--- config.mk ---
export PLATFORM = ihp-sg13g2
export DESIGN_NAME = cu_microsequencer_flat
export DESIGN_NICKNAME = d
export VERILOG_FILES = /design/src/rtl/cu_microsequencer_pkg.sv /design/src/rtl/cu_microsequencer_if.sv /design/src/rtl/cu_microsequencer_ret_stack.sv /design/src/rtl/cu_microsequencer.sv /design/src/flat_wrapper.sv
export SDC_FILE = /design/constraint.sdc
export NUM_CORES = 1
export LEC_CHECK = 0
export BUFFER_PORTS_ARGS = -buffer_cell sg13g2_buf_2
export CAP_MARGIN = 40
export CORE_MARGIN = 20
export CORE_UTILIZATION = 35
export CTS_CLUSTER_DIAMETER = 30
export DETAILED_ROUTE_END_ITERATION = 7
export HOLD_SLACK_MARGIN = 0.1
export PLACE_DENSITY = 0.55
export SLEW_MARGIN = 20
export SYNTH_ARGS = -nofsm -noshare
export SYNTH_HDL_FRONTEND = slang
export SYNTH_HIERARCHICAL = 1
export SYNTH_SLANG_ARGS = --single-unit
--- constraint.sdc ---
create_clock -name clk -period 1.8 [get_ports clk]
set_clock_uncertainty 0.05 [all_clocks]
set_input_delay 0.36 -clock clk [delete_from_list [all_inputs] [get_ports clk]]
set_output_delay 0.36 -clock clk [all_outputs]
set_load 0.05 [all_outputs]
--- src/rtl/cu_microsequencer_pkg.sv ---
// Shared definitions for the control-unit microsequencer: next-state modes
// and the condition-select width helper.
package cu_pkg;

   typedef enum logic [2:0] {
      NS_ENCODE = 3'd0,
      NS_INC    = 3'd1,
      NS_CJUMP  = 3'd2,
      NS_CENC   = 3'd3,
      NS_CALL   = 3'd4,
      NS_RET    = 3'd5
   } ns_mode_e;

   localparam logic [2:0] NS_RSV_LO = 3'd6;
   localparam logic [2:0] NS_RSV_HI = 3'd7;

   function automatic int cond_sel_w(input int n);
      return ($clog2(n) < 1) ? 1 : $clog2(n);
   endfunction

endpackage

--- src/rtl/cu_microsequencer_if.sv ---
// ROM-side fields into the sequencer and the state/status it returns.
interface cu_microsequencer_if
   import cu_pkg::*;
#(
   parameter int STATE_W     = 7,
   parameter int COND_N      = 4,
   parameter int STACK_DEPTH = 2
) ();

   localparam int SEL_W   = cond_sel_w(COND_N);
   localparam int DEPTH_W = $clog2(STACK_DEPTH + 1);

   logic                 stall;
   logic [COND_N-1:0]    cond;
   logic [SEL_W-1:0]     cond_sel;
   logic                 cond_inv;
   logic [2:0]           ns_mode;
   logic [STATE_W-1:0]   target;
   logic [STATE_W-1:0]   enc_state;
   logic [STATE_W-1:0]   state;
   logic                 cond_true;
   logic [DEPTH_W-1:0]   depth;
   logic                 err;

   modport master (
      output stall, cond, cond_sel, cond_inv, ns_mode, target, enc_state,
      input  state, cond_true, depth, err
   );

   modport slave (
      input  stall, cond, cond_sel, cond_inv, ns_mode, target, enc_state,
      output state, cond_true, depth, err
   );

endinterface

--- src/rtl/cu_microsequencer_ret_stack.sv ---
// Return-address LIFO for microcode call/return; no error tracking here,
// callers must not push when full or pop when empty.
module cu_ret_stack #(
   parameter int STATE_W     = 7,
   parameter int STACK_DEPTH = 2,
   localparam int DEPTH_W    = $clog2(STACK_DEPTH + 1)
) (
   input  logic               clk_i,
   input  logic               rst_ni,
   input  logic               push_i,
   input  logic               pop_i,
   input  logic [STATE_W-1:0] push_data_i,
   output logic [STATE_W-1:0] top_o,
   output logic [DEPTH_W-1:0] depth_o,
   output logic               full_o,
   output logic               empty_o
);

   logic [STATE_W-1:0] mem_q [STACK_DEPTH];
   logic [DEPTH_W-1:0] depth_q;

   assign depth_o = depth_q;
   assign full_o  = (depth_q == DEPTH_W'(STACK_DEPTH));
   assign empty_o = (depth_q == DEPTH_W'(0));

   // Occupancy counter.
   always_ff @(posedge clk_i or negedge rst_ni) begin
      if (!rst_ni) begin
         depth_q <= '0;
      end else if (push_i && !full_o) begin
         depth_q <= depth_q + DEPTH_W'(1);
      end else if (pop_i && !empty_o) begin
         depth_q <= depth_q - DEPTH_W'(1);
      end else begin
         depth_q <= depth_q;
      end
   end

   // Entry storage; contents after reset are don't-care.
   always_ff @(posedge clk_i) begin
      for (int i = 0; i < STACK_DEPTH; i++) begin
         if (push_i && !full_o && (depth_q == DEPTH_W'(i))) begin
            mem_q[i] <= push_data_i;
         end else begin
            mem_q[i] <= mem_q[i];
         end
      end
   end

   // Top-of-stack read mux.
   always_comb begin
      top_o = '0;
      for (int i = 0; i < STACK_DEPTH; i++) begin
         top_o = (depth_q == DEPTH_W'(i + 1)) ? mem_q[i] : top_o;
      end
   end

endmodule

--- src/rtl/cu_microsequencer.sv ---
// Next-state sequencer: selects/inverts a condition and picks the next
// control state, with call/return through a small LIFO and a sticky err.
module cu_microsequencer
   import cu_pkg::*;
#(
   parameter int               STATE_W     = 7,
   parameter int               COND_N      = 4,
   parameter int               STACK_DEPTH = 2,
   parameter logic [STATE_W-1:0] RESET_STATE = '0
) (
   input  logic                 clk,
   input  logic                 rst_n,
   cu_microsequencer_if.slave   bus
);

   localparam int SEL_W   = cond_sel_w(COND_N);
   localparam int DEPTH_W = $clog2(STACK_DEPTH + 1);

   logic [STATE_W-1:0] state_q, state_d, inc_s, top_s;
   logic               err_q, err_d;
   logic               sel_bit_s, cond_true_s;
   logic               push_s, pop_s, full_s, empty_s;
   logic [DEPTH_W-1:0] depth_s;

   cu_ret_stack #(
      .STATE_W     (STATE_W),
      .STACK_DEPTH (STACK_DEPTH)
   ) u_ret_stack (
      .clk_i       (clk),
      .rst_ni      (rst_n),
      .push_i      (push_s),
      .pop_i       (pop_s),
      .push_data_i (inc_s),
      .top_o       (top_s),
      .depth_o     (depth_s),
      .full_o      (full_s),
      .empty_o     (empty_s)
   );

   // Condition select; indices past COND_N read as 0 before inversion.
   always_comb begin
      sel_bit_s = 1'b0;
      for (int i = 0; i < COND_N; i++) begin
         sel_bit_s = (bus.cond_sel == SEL_W'(i)) ? bus.cond[i] : sel_bit_s;
      end
   end

   assign cond_true_s   = sel_bit_s ^ bus.cond_inv;
   assign bus.cond_true = cond_true_s;
   assign bus.state     = state_q;
   assign bus.depth     = depth_s;
   assign bus.err       = err_q;

   // Next-state, stack control and error detection.
   always_comb begin
      inc_s   = state_q + STATE_W'(1);
      state_d = state_q;
      err_d   = err_q;
      push_s  = 1'b0;
      pop_s   = 1'b0;
      if (bus.stall) begin
         state_d = state_q;
      end else begin
         case (bus.ns_mode)
            NS_ENCODE: state_d = bus.enc_state;
            NS_INC:    state_d = inc_s;
            NS_CJUMP:  state_d = cond_true_s ? bus.target : inc_s;
            NS_CENC:   state_d = cond_true_s ? bus.enc_state : inc_s;
            NS_CALL: begin
               if (cond_true_s && !full_s) begin
                  push_s  = 1'b1;
                  state_d = bus.target;
               end else begin
                  state_d = inc_s;
                  err_d   = err_q | cond_true_s;
               end
            end
            NS_RET: begin
               if (empty_s) begin
                  state_d = RESET_STATE;
                  err_d   = 1'b1;
               end else begin
                  pop_s   = 1'b1;
                  state_d = top_s;
               end
            end
            default: begin
               state_d = inc_s;
               err_d   = 1'b1;
            end
         endcase
      end
   end

   // State and sticky error registers.
   always_ff @(posedge clk or negedge rst_n) begin
      if (!rst_n) begin
         state_q <= RESET_STATE;
         err_q   <= 1'b0;
      end else begin
         state_q <= state_d;
         err_q   <= err_d;
      end
   end

endmodule

--- src/flat_wrapper.sv ---
// flat-port wrapper written by rule: the top's interface ports become plain ports
module cu_microsequencer_flat import cu_pkg::*;
#(
   parameter int               STATE_W     = 7,
   parameter int               COND_N      = 4,
   parameter int               STACK_DEPTH = 2,
   parameter logic [STATE_W-1:0] RESET_STATE = '0
)
  (clk, rst_n, bus_stall, bus_cond, bus_cond_sel, bus_cond_inv, bus_ns_mode, bus_target, bus_enc_state, bus_state, bus_cond_true, bus_depth, bus_err);
  cu_microsequencer_if #(.STATE_W(STATE_W), .COND_N(COND_N), .STACK_DEPTH(STACK_DEPTH)) bus_i ();
  input  logic clk;
  input  logic rst_n;
  input wire logic [$bits(bus_i.stall)-1:0] bus_stall;
  input wire logic [$bits(bus_i.cond)-1:0] bus_cond;
  input wire logic [$bits(bus_i.cond_sel)-1:0] bus_cond_sel;
  input wire logic [$bits(bus_i.cond_inv)-1:0] bus_cond_inv;
  input wire logic [$bits(bus_i.ns_mode)-1:0] bus_ns_mode;
  input wire logic [$bits(bus_i.target)-1:0] bus_target;
  input wire logic [$bits(bus_i.enc_state)-1:0] bus_enc_state;
  output wire logic [$bits(bus_i.state)-1:0] bus_state;
  output wire logic [$bits(bus_i.cond_true)-1:0] bus_cond_true;
  output wire logic [$bits(bus_i.depth)-1:0] bus_depth;
  output wire logic [$bits(bus_i.err)-1:0] bus_err;
  assign bus_i.stall = bus_stall;
  assign bus_i.cond = bus_cond;
  assign bus_i.cond_sel = bus_cond_sel;
  assign bus_i.cond_inv = bus_cond_inv;
  assign bus_i.ns_mode = bus_ns_mode;
  assign bus_i.target = bus_target;
  assign bus_i.enc_state = bus_enc_state;
  assign bus_state = bus_i.state;
  assign bus_cond_true = bus_i.cond_true;
  assign bus_depth = bus_i.depth;
  assign bus_err = bus_i.err;
  cu_microsequencer #(.STATE_W(STATE_W), .COND_N(COND_N), .STACK_DEPTH(STACK_DEPTH), .RESET_STATE(RESET_STATE)) u_core (.clk(clk), .rst_n(rst_n), .bus(bus_i));
endmodule
==> results.json, run 1 <==
{
  "nWellTaps": 0,
  "overflow": 0,
  "reg2reg_slack_ns": 0.34,
  "seq_area_um2": 1180,
  "layout_common_cells": "buf_2 (38), dfrbpq_1 (24), inv_1 (20)",
  "placed_cells": 214,
  "clock_path_buffers": 2,
  "final_common_cell": "buf_2",
  "critPathMaxFanout": 7,
  "slew_headroom": 0.867,
  "grt_antenna_before_repair": 0,
  "setup_ws_ns": 0.196,
  "grt_usage": 0.0509,
  "setup-tns-final_ns": 0,
  "rsz0062_at_grt": "no",
  "clk_pin_slew_worst_paths_ns": 0.05,
  "drt-initial-drc-count": 87,
  "grt_pass1_wl_um": 8830,
  "fillers": 449,
  "synth_warnings": 5,
  "hold_violations": 0,
  "r2r_start": "u_core/u_ret_stack/depth_o[1]$_DFFE_PN0P_",
  "timing.final.crit_share": 0.891,
  "drv_fanout": 0,
  "pwr-share-seq": 0.571,
  "cts_sinks": 24,
  "whs_path_depth": 2,
  "ys.flop_type": "dfrbpq_1",
  "end_kind": "flip-flop",
  "cts_tree": "built",
  "cts_resized": 0,
  "worstPathArrival_ns": 1.63,
  "hold_path_class": "flip-flop to flip-flop",
  "critical_path_class": "input pin to flip-flop",
  "r2r.worst_path.cells": 6,
  "crit_required_ns": 1.83,
  "maxCapViolCount": 0,
  "clkPwrFrac": 0.124,
  "die-area_um2": 16300,
  "cts_root_buf": "buf_4",
  "layout-drive-gt1-share": 0.228,
  "clock_latency_ns": 0.19,
  "combPwrFrac": 0.305,
  "max_freq_ghz": 0.623,
  "core_um2": 7260,
  "crit_slowest_cell": "nor2b_2",
  "fin_cells": 219,
  "grt_pass1_vias": 1375,
  "hpwlAfterDp_um": 4620,
  "holdBufCountCts": 0,
  "ys_seq_elements": 24,
  "path_common_cell": "nor2b_2",
  "numPortBuffers": 37,
  "grt_max_degree": 9,
  "post-route-min-period_ns": 1.60,
  "status": "completed",
  "drt-pass1-iter-count": 4,
  "die_h_um": 128,
  "diodes": 0,
  "p_switching_uw": 530,
  "syn_to_final_growth_pct": 17.9,
  "crit_chain": "buf_2 -> mux4_1 -> xnor2_1 -> inv_4 -> nand2_1 -> nor4_1 -> nor2b_2 -> nor2b_2 -> mux2_1",
  "syn-cell-area_um2": 2690,
  "hold_path_end": "u_core/bus.err$_DFFE_PN0P_",
  "power.internal_mw": 1.22,
  "antenna_left": 0,
  "vias": 1269,
  "route.detailed.drc": 0,
  "holdWs_ns": 0.241,
  "synth-seq-area-share": 0.437,
  "cts-buffers-inserted": 5,
  "p_per_area_nw_per_um2": 552,
  "wire_per_inst_um": 26.7,
  "peakVddDrop_mv": 3.09,
  "max_stage_delay_ns": 0.25,
  "avgViaCountPerCell": 5.79,
  "reg2reg_to": "u_core/bus.state[0]$_DFFE_PN0N_",
  "synth_cell_types": 30,
  "switching_share": 0.303,
  "hold_start": "u_core/bus.err$_DFFE_PN0P_",
  "routabilityCongestion": 0.555,
  "startpoint_type": "input pin",
  "nNetsFinal": 248,
  "setup_viol": 0,
  "pre_cts_ws_ns": -0.00162,
  "slew_viol_final": 0,
  "synth_cells": 156,
  "wl_um": 5850,
  "die_w_um": 128,
  "num_rows": 22,
  "post_synth.cell_area_avg_um2": 17.2,
  "ioPinCount": 38,
  "postCtsSetupRepairBufs": 0,
  "htreeDepth": 2,
  "tightest_slew_ns": 0.335,
  "leakagePower_nw": 271,
  "multi_input_area_um2": 1260,
  "start_util": 0.370
}
[final cells by class]
class | instances | area share
clock buffer | 5 | 0.0229
inverter | 21 | 0.0377
multi-input combinational | 103 | 0.396
sequential | 24 | 0.370
tie | 14 | 0.0320
timing repair buffer | 52 | 0.141
[through the flow]
stage           util  cell area [µm²]  power, mW
2_1_floorplan      -             2790       1.41
3_3_place_gp   0.427             3100       1.54
3_5_place_dp   0.427             3100       1.54
4_1_cts        0.437             3170       1.76
5_1_grt        0.437             3170       1.84
6_report       0.437             3170       1.75
[worst max-delay path by stage]
stage / startpoint / end / slack, ns / cells after the start
2_1_floorplan: bus_cond_sel[1] / u_core/u_ret_stack/mem_q[0][1]$_DFFE_PP_ / 0.01 / 9
3_3_place_gp: bus_cond_sel[1] / u_core/u_ret_stack/mem_q[0][1]$_DFFE_PP_ / 0.03 / 9
3_5_place_dp: bus_cond_sel[1] / u_core/u_ret_stack/mem_q[0][2]$_DFFE_PP_ / -0.002 / 9
4_1_cts: bus_cond_sel[1] / u_core/u_ret_stack/mem_q[0][2]$_DFFE_PP_ / 0.21 / 9
5_1_grt: bus_cond_sel[1] / u_core/u_ret_stack/mem_q[0][4]$_DFFE_PP_ / 0.14 / 9
6_report: bus_cond_sel[1] / u_core/u_ret_stack/mem_q[0][4]$_DFFE_PP_ / 0.20 / 9
[cell families (layout without fill, tap and decap cells)]
group | count (synthesis) | count (layout) | share of synthesized area
compound gates | 47 | 47 | 0.195
xor+xnor | 9 | 9 | 0.0486
buf+inv | 28 | 78 | 0.0931
flops | 24 | 24 | 0.437
mux | 15 | 15 | 0.109
other cells | 1 | 14 | 0.00270
simple gates | 32 | 32 | 0.115
[layer usage]
metal | up-vias | wire length, µm | track usage
Metal1 | 686 | - | -
Metal4 | 0 | 59 | 0
Metal2 | 562 | 3070 | 0.125
Metal3 | 21 | 2720 | 0.0833
Metal5 | - | 0 | 0
[power by group through the flow]
stage	Clock [mW]	Combinational, mW	Sequential [mW]
floorplan	0	0.318	1.09
global placement	0	0.528	1.01
detailed placement	0	0.530	1.01
CTS	0.223	0.533	1.00
global route	0.246	0.577	1.01
finish	0.218	0.533	1.00
[synthesized netlist by cell type, drive strengths merged (5+ instances only)]
cell    count  share of area
dfrbpq     24           0.44
mux2       14          0.094
xnor2       7          0.038
o21ai      12          0.040
a221oi      8          0.043
a21o        8          0.038
a22oi      14          0.056
buf         7          0.049
nor2b       7          0.029
inv        21          0.045
a21oi       5          0.017
nand2       9          0.026
[registers in the layout, indices dropped and copies added (netlist names)]
| name | count |
|---|---|
| u_core/u_ret_stack/mem_q | 14 |
| u_core/u_ret_stack/depth_o | 2 |
| u_core/bus.state | 7 |
| u_core/bus.err | 1 |
[critical path: cells and delay by family]
family	cells	cell delay [ns]
multiplexers	2	0.43
XOR/XNOR	1	0.14
buffers and inverters	2	0.10
AND/OR/NAND/NOR	4	0.61
No activity file was read; power rests on OpenSTA's default activity.
==> inputs of run 2 (changes only) <==
--- a/config.mk
+++ b/config.mk
@@ -5,14 +5,15 @@
 export SDC_FILE = /design/constraint.sdc
 export NUM_CORES = 1
 export LEC_CHECK = 0
+export ABC_AREA = 1
 export BUFFER_PORTS_ARGS = -buffer_cell sg13g2_buf_2
 export CAP_MARGIN = 40
 export CORE_MARGIN = 20
 export CORE_UTILIZATION = 35
-export CTS_CLUSTER_DIAMETER = 30
+export CTS_CLUSTER_DIAMETER = 120
 export DETAILED_ROUTE_END_ITERATION = 7
 export HOLD_SLACK_MARGIN = 0.1
-export PLACE_DENSITY = 0.55
+export PLACE_DENSITY = 0.54
 export SLEW_MARGIN = 20
 export SYNTH_ARGS = -nofsm -noshare
 export SYNTH_HDL_FRONTEND = slang
==> run 2 against run 1 <==
Effect of this change:
- sequential power about the same
- global-route usage is 0.30 points lower
- core utilization decreased by 0.34 points
- non-clock buffer count is 7 lower
- setup slack improved by 0.12 ns
- total power fell by 0.92%
- cell count up 30%
- via count up 11%
- first-iteration DRC count is 53% lower
- routed wire length is 6.1% lower
- die area grew 5.6%
- critical path type unchanged
- largest cell class unchanged
- largest power group unchanged
==> results.json, run 2 <==
{
  "largest_register_ffs": 14,
  "timing.final.crit_share": 0.826,
  "r2r_start": "u_core/u_ret_stack/depth_o[0]$_DFFE_PN0P_",
  "dr_wl_metal4_um": 46,
  "synth_cells": 224,
  "end_kind": "flip-flop",
  "setup-tns-final_ns": 0,
  "highest_layer": "Metal4",
  "drt-initial-drc-count": 41,
  "synth_cell_types": 23,
  "clkPwrFrac": 0.121,
  "synthTopCellsByArea": "dfrbpq_1 (40%), nand2_1 (20%), nand3_1 (5.6%), nor2b_2 (5.2%), inv_1 (4.7%)",
  "power.internal_mw": 1.24,
  "synth_top_area_cell": "dfrbpq_1",
  "ioPinCount": 38,
  "numPortBuffers": 37,
  "layout_common_cells": "nand2_1 (82), buf_2 (37), inv_1 (25)",
  "clock_latency_ns": 0.19,
  "setup_viol": 0,
  "die_h_um": 131,
  "cts_resized": 0,
  "grt_max_degree": 9,
  "drt-pass1-iter-count": 4,
  "pwr-share-seq": 0.590,
  "leakagePower_nw": 288,
  "slew_viol_final": 0,
  "grt_antenna_before_repair": 0,
  "rsz0062_at_grt": "no",
  "antenna_left": 0,
  "syn_to_final_growth_pct": 17.5,
  "top_register": "u_core/u_ret_stack/mem_q",
  "diodes": 0,
  "holdBufCountCts": 0,
  "post-route-min-period_ns": 1.49,
  "reg2reg_to": "u_core/u_ret_stack/mem_q[0][2]$_DFFE_PP_",
  "die-area_um2": 17200,
  "ys.flop_type": "dfrbpq_1",
  "route.detailed.drc": 0,
  "layout-drive-gt1-share": 0.239,
  "cts_tree": "built",
  "start_util": 0.369,
  "hold_path_class": "flip-flop to flip-flop",
  "wire_per_inst_um": 19.3,
  "slew_headroom": 0.907,
  "htreeDepth": 2,
  "critical_path_class": "input pin to flip-flop",
  "r2r.worst_path.cells": 10,
  "startpoint_type": "input pin",
  "wl_metal2_um": 2890,
  "maxCapViolCount": 0,
  "ys_seq_elements": 24,
  "clock_path_buffers": 2,
  "crit_required_ns": 1.82,
  "setup.worst_path.end": "u_core/u_ret_stack/mem_q[0][2]$_DFFE_PP_",
  "peakVddDrop_mv": 9.29,
  "postCtsSetupRepairBufs": 0,
  "route.metal3.wl_um": 2550,
  "clk_pin_slew_worst_paths_ns": 0.04,
  "p_switching_uw": 499,
  "yosysTopAreaCellShare": 0.404,
  "grt_usage": 0.0479,
  "fin_cells": 285,
  "pre_cts_ws_ns": 0.105,
  "critPathMaxFanout": 8,
  "hold_violations": 0,
  "die_w_um": 131,
  "reg2reg_slack_ns": 0.43,
  "cts-buffers-inserted": 5,
  "yosysMostFrequentCell": "nand2_1",
  "switching_share": 0.287,
  "grt_pass1_vias": 1585,
  "final_common_cell": "nand2_1",
  "crit_path_start": "bus_cond_sel[1]",
  "setup_ws_ns": 0.313,
  "wl_um": 5490,
  "fillers": 521,
  "core_um2": 7890,
  "worstPathArrival_ns": 1.51,
  "post_synth.cell_area_avg_um2": 13.0,
  "vias": 1411,
  "overflow": 0,
  "synth_common_cells": "nand2_1 (82), inv_1 (25), dfrbpq_1 (24)",
  "routabilityCongestion": 0.521,
  "avgViaCountPerCell": 4.95,
  "grt_pass1_wl_um": 9240,
  "max_freq_ghz": 0.672,
  "hpwlAfterDp_um": 4710,
  "synth-seq-area-share": 0.404,
  "placed_cells": 280,
  "whs_path_depth": 1,
  "cts_sinks": 24,
  "final_core_util": 0.433,
  "nNetsFinal": 314,
  "p_per_area_nw_per_um2": 508,
  "combPwrFrac": 0.289,
  "syn-cell-area_um2": 2910,
  "tightest_slew_ns": 0.233,
  "synth_warnings": 5,
  "cts_root_buf": "buf_4",
  "nWellTaps": 0,
  "num_rows": 23,
  "status": "completed",
  "drv_fanout": 0
}
[run 2: changes by cell type in the layout (fill, tap and decap cells not counted), sizes merged, moves of 7 or more]
cell and delta:
a221oi -8, nand3 +16, nand2 +82, nor2b +7, buf -7, mux2 -14, a22oi -14
[run 2: per-stage QoR]
step	hold WS, ns	cell area [µm²]	total power, mW
after floorplan	0.216	3000	1.39
after global placement	0.232	3350	1.55
after detailed placement	0.234	3350	1.55
after CTS	0.247	3420	1.76
after global routing	0.260	3420	1.85
final	0.240	3420	1.74
[run 2: logic make-up after synthesis]
group / count (synthesis) / synth area share
AOI/OAI and AO/OA: 25 / 0.0879
xor gates and xnor gates: 6 / 0.0299
buffers and inverters: 28 / 0.0686
DFF: 24 / 0.404
other: 1 / 0.00249
and+or+nand+nor: 140 / 0.407
[run 2: layout make-up]
class                   instances  area, µm²  area share
tie cells                      14        102      0.0297
repair buffers                 45        394       0.115
clock buffers                   5       72.6      0.0212
flip-flops and latches         24       1180       0.344
inverters                      26        147      0.0430
multi-input cells             171       1530       0.447
[run 2: how the worst min path moves through the flow]
| stage | slack (ns) | end | from |
|---|---|---|---|
| 6_report | 0.24 | u_core/bus.err$_DFFE_PN0P_ | u_core/bus.err$_DFFE_PN0P_ |
| 2_1_floorplan | 0.22 | u_core/u_ret_stack/mem_q[0][0]$_DFFE_PP_ | u_core/u_ret_stack/mem_q[0][0]$_DFFE_PP_ |
| 3_5_place_dp | 0.23 | u_core/u_ret_stack/mem_q[0][0]$_DFFE_PP_ | u_core/u_ret_stack/mem_q[0][0]$_DFFE_PP_ |
| 4_1_cts | 0.25 | u_core/u_ret_stack/mem_q[0][1]$_DFFE_PP_ | u_core/u_ret_stack/mem_q[0][1]$_DFFE_PP_ |
| 5_1_grt | 0.26 | u_core/u_ret_stack/mem_q[1][4]$_DFFE_PP_ | u_core/u_ret_stack/mem_q[1][4]$_DFFE_PP_ |
| 3_3_place_gp | 0.23 | u_core/u_ret_stack/mem_q[1][1]$_DFFE_PP_ | u_core/u_ret_stack/mem_q[1][1]$_DFFE_PP_ |
[run 2: critical path, cell delays in order]
cell and delay [ns]:
buf_2 0.08, inv_4 0.03, nand2_1 0.03, nand3_1 0.12
nand2_2 0.06, nand2_2 0.05, nand2_2 0.06, nand3_1 0.12
nor2_1 0.15, buf_1 0.20, nand2_2 0.15, nand2_1 0.06
nand2_1 0.05
[run 2: layer usage]
metal / track usage / vias to the layer above
Metal5: 0 / -
Metal4: 0 / 0
Metal3: 0.0811 / 8
Metal2: 0.114 / 580
Metal1: - / 823
[run 2: power groups by stage]
stage	combinational, mW	sequential, mW	clock, mW
after floorplan	0.290	1.10	0
after global placement	0.508	1.04	0
after detailed placement	0.509	1.04	0
after CTS	0.510	1.03	0.219
after global routing	0.574	1.04	0.239
final	0.502	1.02	0.210
==> inputs of run 3 (changes only) <==
--- a/config.mk
+++ b/config.mk
@@ -13,7 +13,7 @@
 export CTS_CLUSTER_DIAMETER = 120
 export DETAILED_ROUTE_END_ITERATION = 7
 export HOLD_SLACK_MARGIN = 0.1
-export PLACE_DENSITY = 0.54
+export PLACE_DENSITY = 0.52
 export SLEW_MARGIN = 20
 export SYNTH_ARGS = -nofsm -noshare
 export SYNTH_HDL_FRONTEND = slang
==> constraint.sdc (replaced) <==
create_clock -name clk -period 1.37 [get_ports clk]
set_clock_uncertainty 0.05 [all_clocks]
set_input_delay 0.274 -clock clk [delete_from_list [all_inputs] [get_ports clk]]
set_output_delay 0.274 -clock clk [all_outputs]
set_load 0.05 [all_outputs]
==> run 3 against run 2 <==
Effect of this change:
- clock power rose by 55%
- critical endpoint is now bus_cond_true
- worst hold slack lost 0.0091 ns
- core utilization is 2.3 points higher
==> results.json, run 3 (same netlist as run 2, synthesis figures left out) <==
{
  "status": "completed",
  "path_common_cell": "nand2_2",
  "path_buf_inv": 4,
  "clock_path_buffers": 2,
  "numPortBuffers": 37,
  "core_um2": 7890,
  "startpoint_type": "input pin",
  "syn_to_final_growth_pct": 23.6,
  "layout-drive-gt1-share": 0.252,
  "combPwrFrac": 0.291,
  "drv_fanout": 0,
  "pwr-share-seq": 0.571,
  "setup_viol": 0,
  "nNetsFinal": 328,
  "wl_um": 5880,
  "slew_headroom": 0.907,
  "top_register": "u_core/u_ret_stack/mem_q",
  "leakagePower_nw": 278,
  "power.internal_mw": 1.66,
  "path_delay_family": "buffers and inverters",
  "critical_path_class": "input pin to primary output",
  "route.detailed.drc": 0,
  "p_per_area_nw_per_um2": 657,
  "final_core_util": 0.456,
  "grt_pass1_vias": 1544,
  "grt_usage": 0.0494,
  "htreeDepth": 2,
  "layout_common_cells": "nand2_1 (81), buf_2 (37), inv_1 (24)",
  "tightest_slew_ns": 0.233,
  "wire_per_inst_um": 19.5,
  "drt-pass1-iter-count": 4,
  "peakVddDrop_mv": 6.27,
  "cts_tree": "built",
  "routabilityCongestion": 0.515,
  "avgViaCountPerCell": 4.94,
  "slew_viol_final": 0,
  "critPathMaxFanout": 5,
  "antenna_left": 0,
  "diodes": 0,
  "nWellTaps": 0,
  "cts_sinks": 24,
  "drt-initial-drc-count": 57,
  "die_h_um": 131,
  "cts-buffers-inserted": 5,
  "ioPinCount": 38,
  "hpwlAfterDp_um": 4900,
  "grt_antenna_before_repair": 0,
  "overflow": 0,
  "num_rows": 23,
  "crit_slowest_cell": "buf_1",
  "pre_cts_ws_ns": -0.139,
  "rsz0062_at_grt": "yes",
  "clk_pin_slew_worst_paths_ns": 0.04,
  "die-area_um2": 17200,
  "start_util": 0.369,
  "crit_required_ns": 1.05,
  "switching_share": 0.296,
  "largest_register_ffs": 14,
  "holdBufCountCts": 0,
  "end_kind": "primary output",
  "fillers": 529,
  "crit_chain": "buf_2 -> inv_8 -> nand2_1 -> nand3_1 -> nand2_2 -> nand2_2 -> nand2_2 -> buf_1 -> buf_8",
  "clkPwrFrac": 0.138,
  "vias": 1493,
  "max_stage_delay_ns": 0.13,
  "grt_max_degree": 9,
  "grt_pass1_wl_um": 9510,
  "clock_latency_ns": 0.20,
  "maxCapViolCount": 0,
  "post-route-min-period_ns": 1.28,
  "hold_path_class": "input pin to async pin",
  "hold_violations": 0,
  "p_switching_uw": 699,
  "die_w_um": 131,
  "cts_root_buf": "buf_4",
  "worstPathArrival_ns": 0.96,
  "final_common_cell": "nand2_1",
  "timing.final.crit_share": 0.938,
  "max_freq_ghz": 0.779,
  "setup_ws_ns": 0.0855
}
## run 3: final cells by class
| cell class | instances | area [µm²] | share of cell area |
|---|---|---|---|
| multi-input cells | 171 | 1530 | 0.427 |
| flip-flops and latches | 24 | 1180 | 0.327 |
| repair buffers | 59 | 533 | 0.148 |
| inverters | 26 | 156 | 0.0434 |
| tie cells | 14 | 102 | 0.0282 |
| clock buffers | 8 | 94.3 | 0.0262 |
## run 3: power groups by stage
stage          clock network (mW)  logic (mW)  registers [mW]
2_1_floorplan                   0       0.381            1.45
3_3_place_gp                    0       0.687            1.37
3_5_place_dp                    0       0.688            1.37
4_1_cts                     0.332       0.690            1.35
5_1_grt                     0.352       0.769            1.37
6_report                    0.326       0.689            1.35
## run 3: path summary, 6_finish.rpt
path | cells after the start | start | end | slack, ns
setup / recovery | 9 | bus_cond_sel[1] | bus_cond_true | 0.09
hold / removal | 1 | rst_n | u_core/u_ret_stack/depth_o[0]$_DFFE_PN0P_ | 0.23
setup reg to reg | 10 | u_core/bus.state[1]$_DFFE_PN0N_ | u_core/bus.state[6]$_DFFE_PN0N_ | 0.16
hold reg to reg | 1 | u_core/bus.err$_DFFE_PN0P_ | u_core/bus.err$_DFFE_PN0P_ | 0.24
max in group asynchronous | 2 | rst_n | u_core/bus.state[1]$_DFFE_PN0N_ | 0.75
min in group clk | 1 | u_core/bus.err$_DFFE_PN0P_ | u_core/bus.err$_DFFE_PN0P_ | 0.24
## run 3: what timing repair did
action                                  in CTS  in global routing
endpoints found under the setup margin       0                 17
resized for setup                            0                  2
setup buffers                                0                  3
## run 3: through the flow
stage                     power [mW]  cell area, µm²  setup TNS [ns]  hold WS, ns  instances
after CTS                       2.38            3560               0        0.230        299
after floorplan                 1.83            3020          -0.980        0.211        237
after global routing            2.49            3600         -0.0371        0.228        302
after detailed placement        2.06            3470           -2.21        0.227        291
final                           2.36            3600               0        0.231        302
after global placement          2.05            3470           -1.63        0.227        291
## run 3: per-layer routing
metal	GRT usage	wire length (µm)
Metal2	0.119	3040
Metal3	0.0831	2790
Metal4	0	49
Metal5	0	0
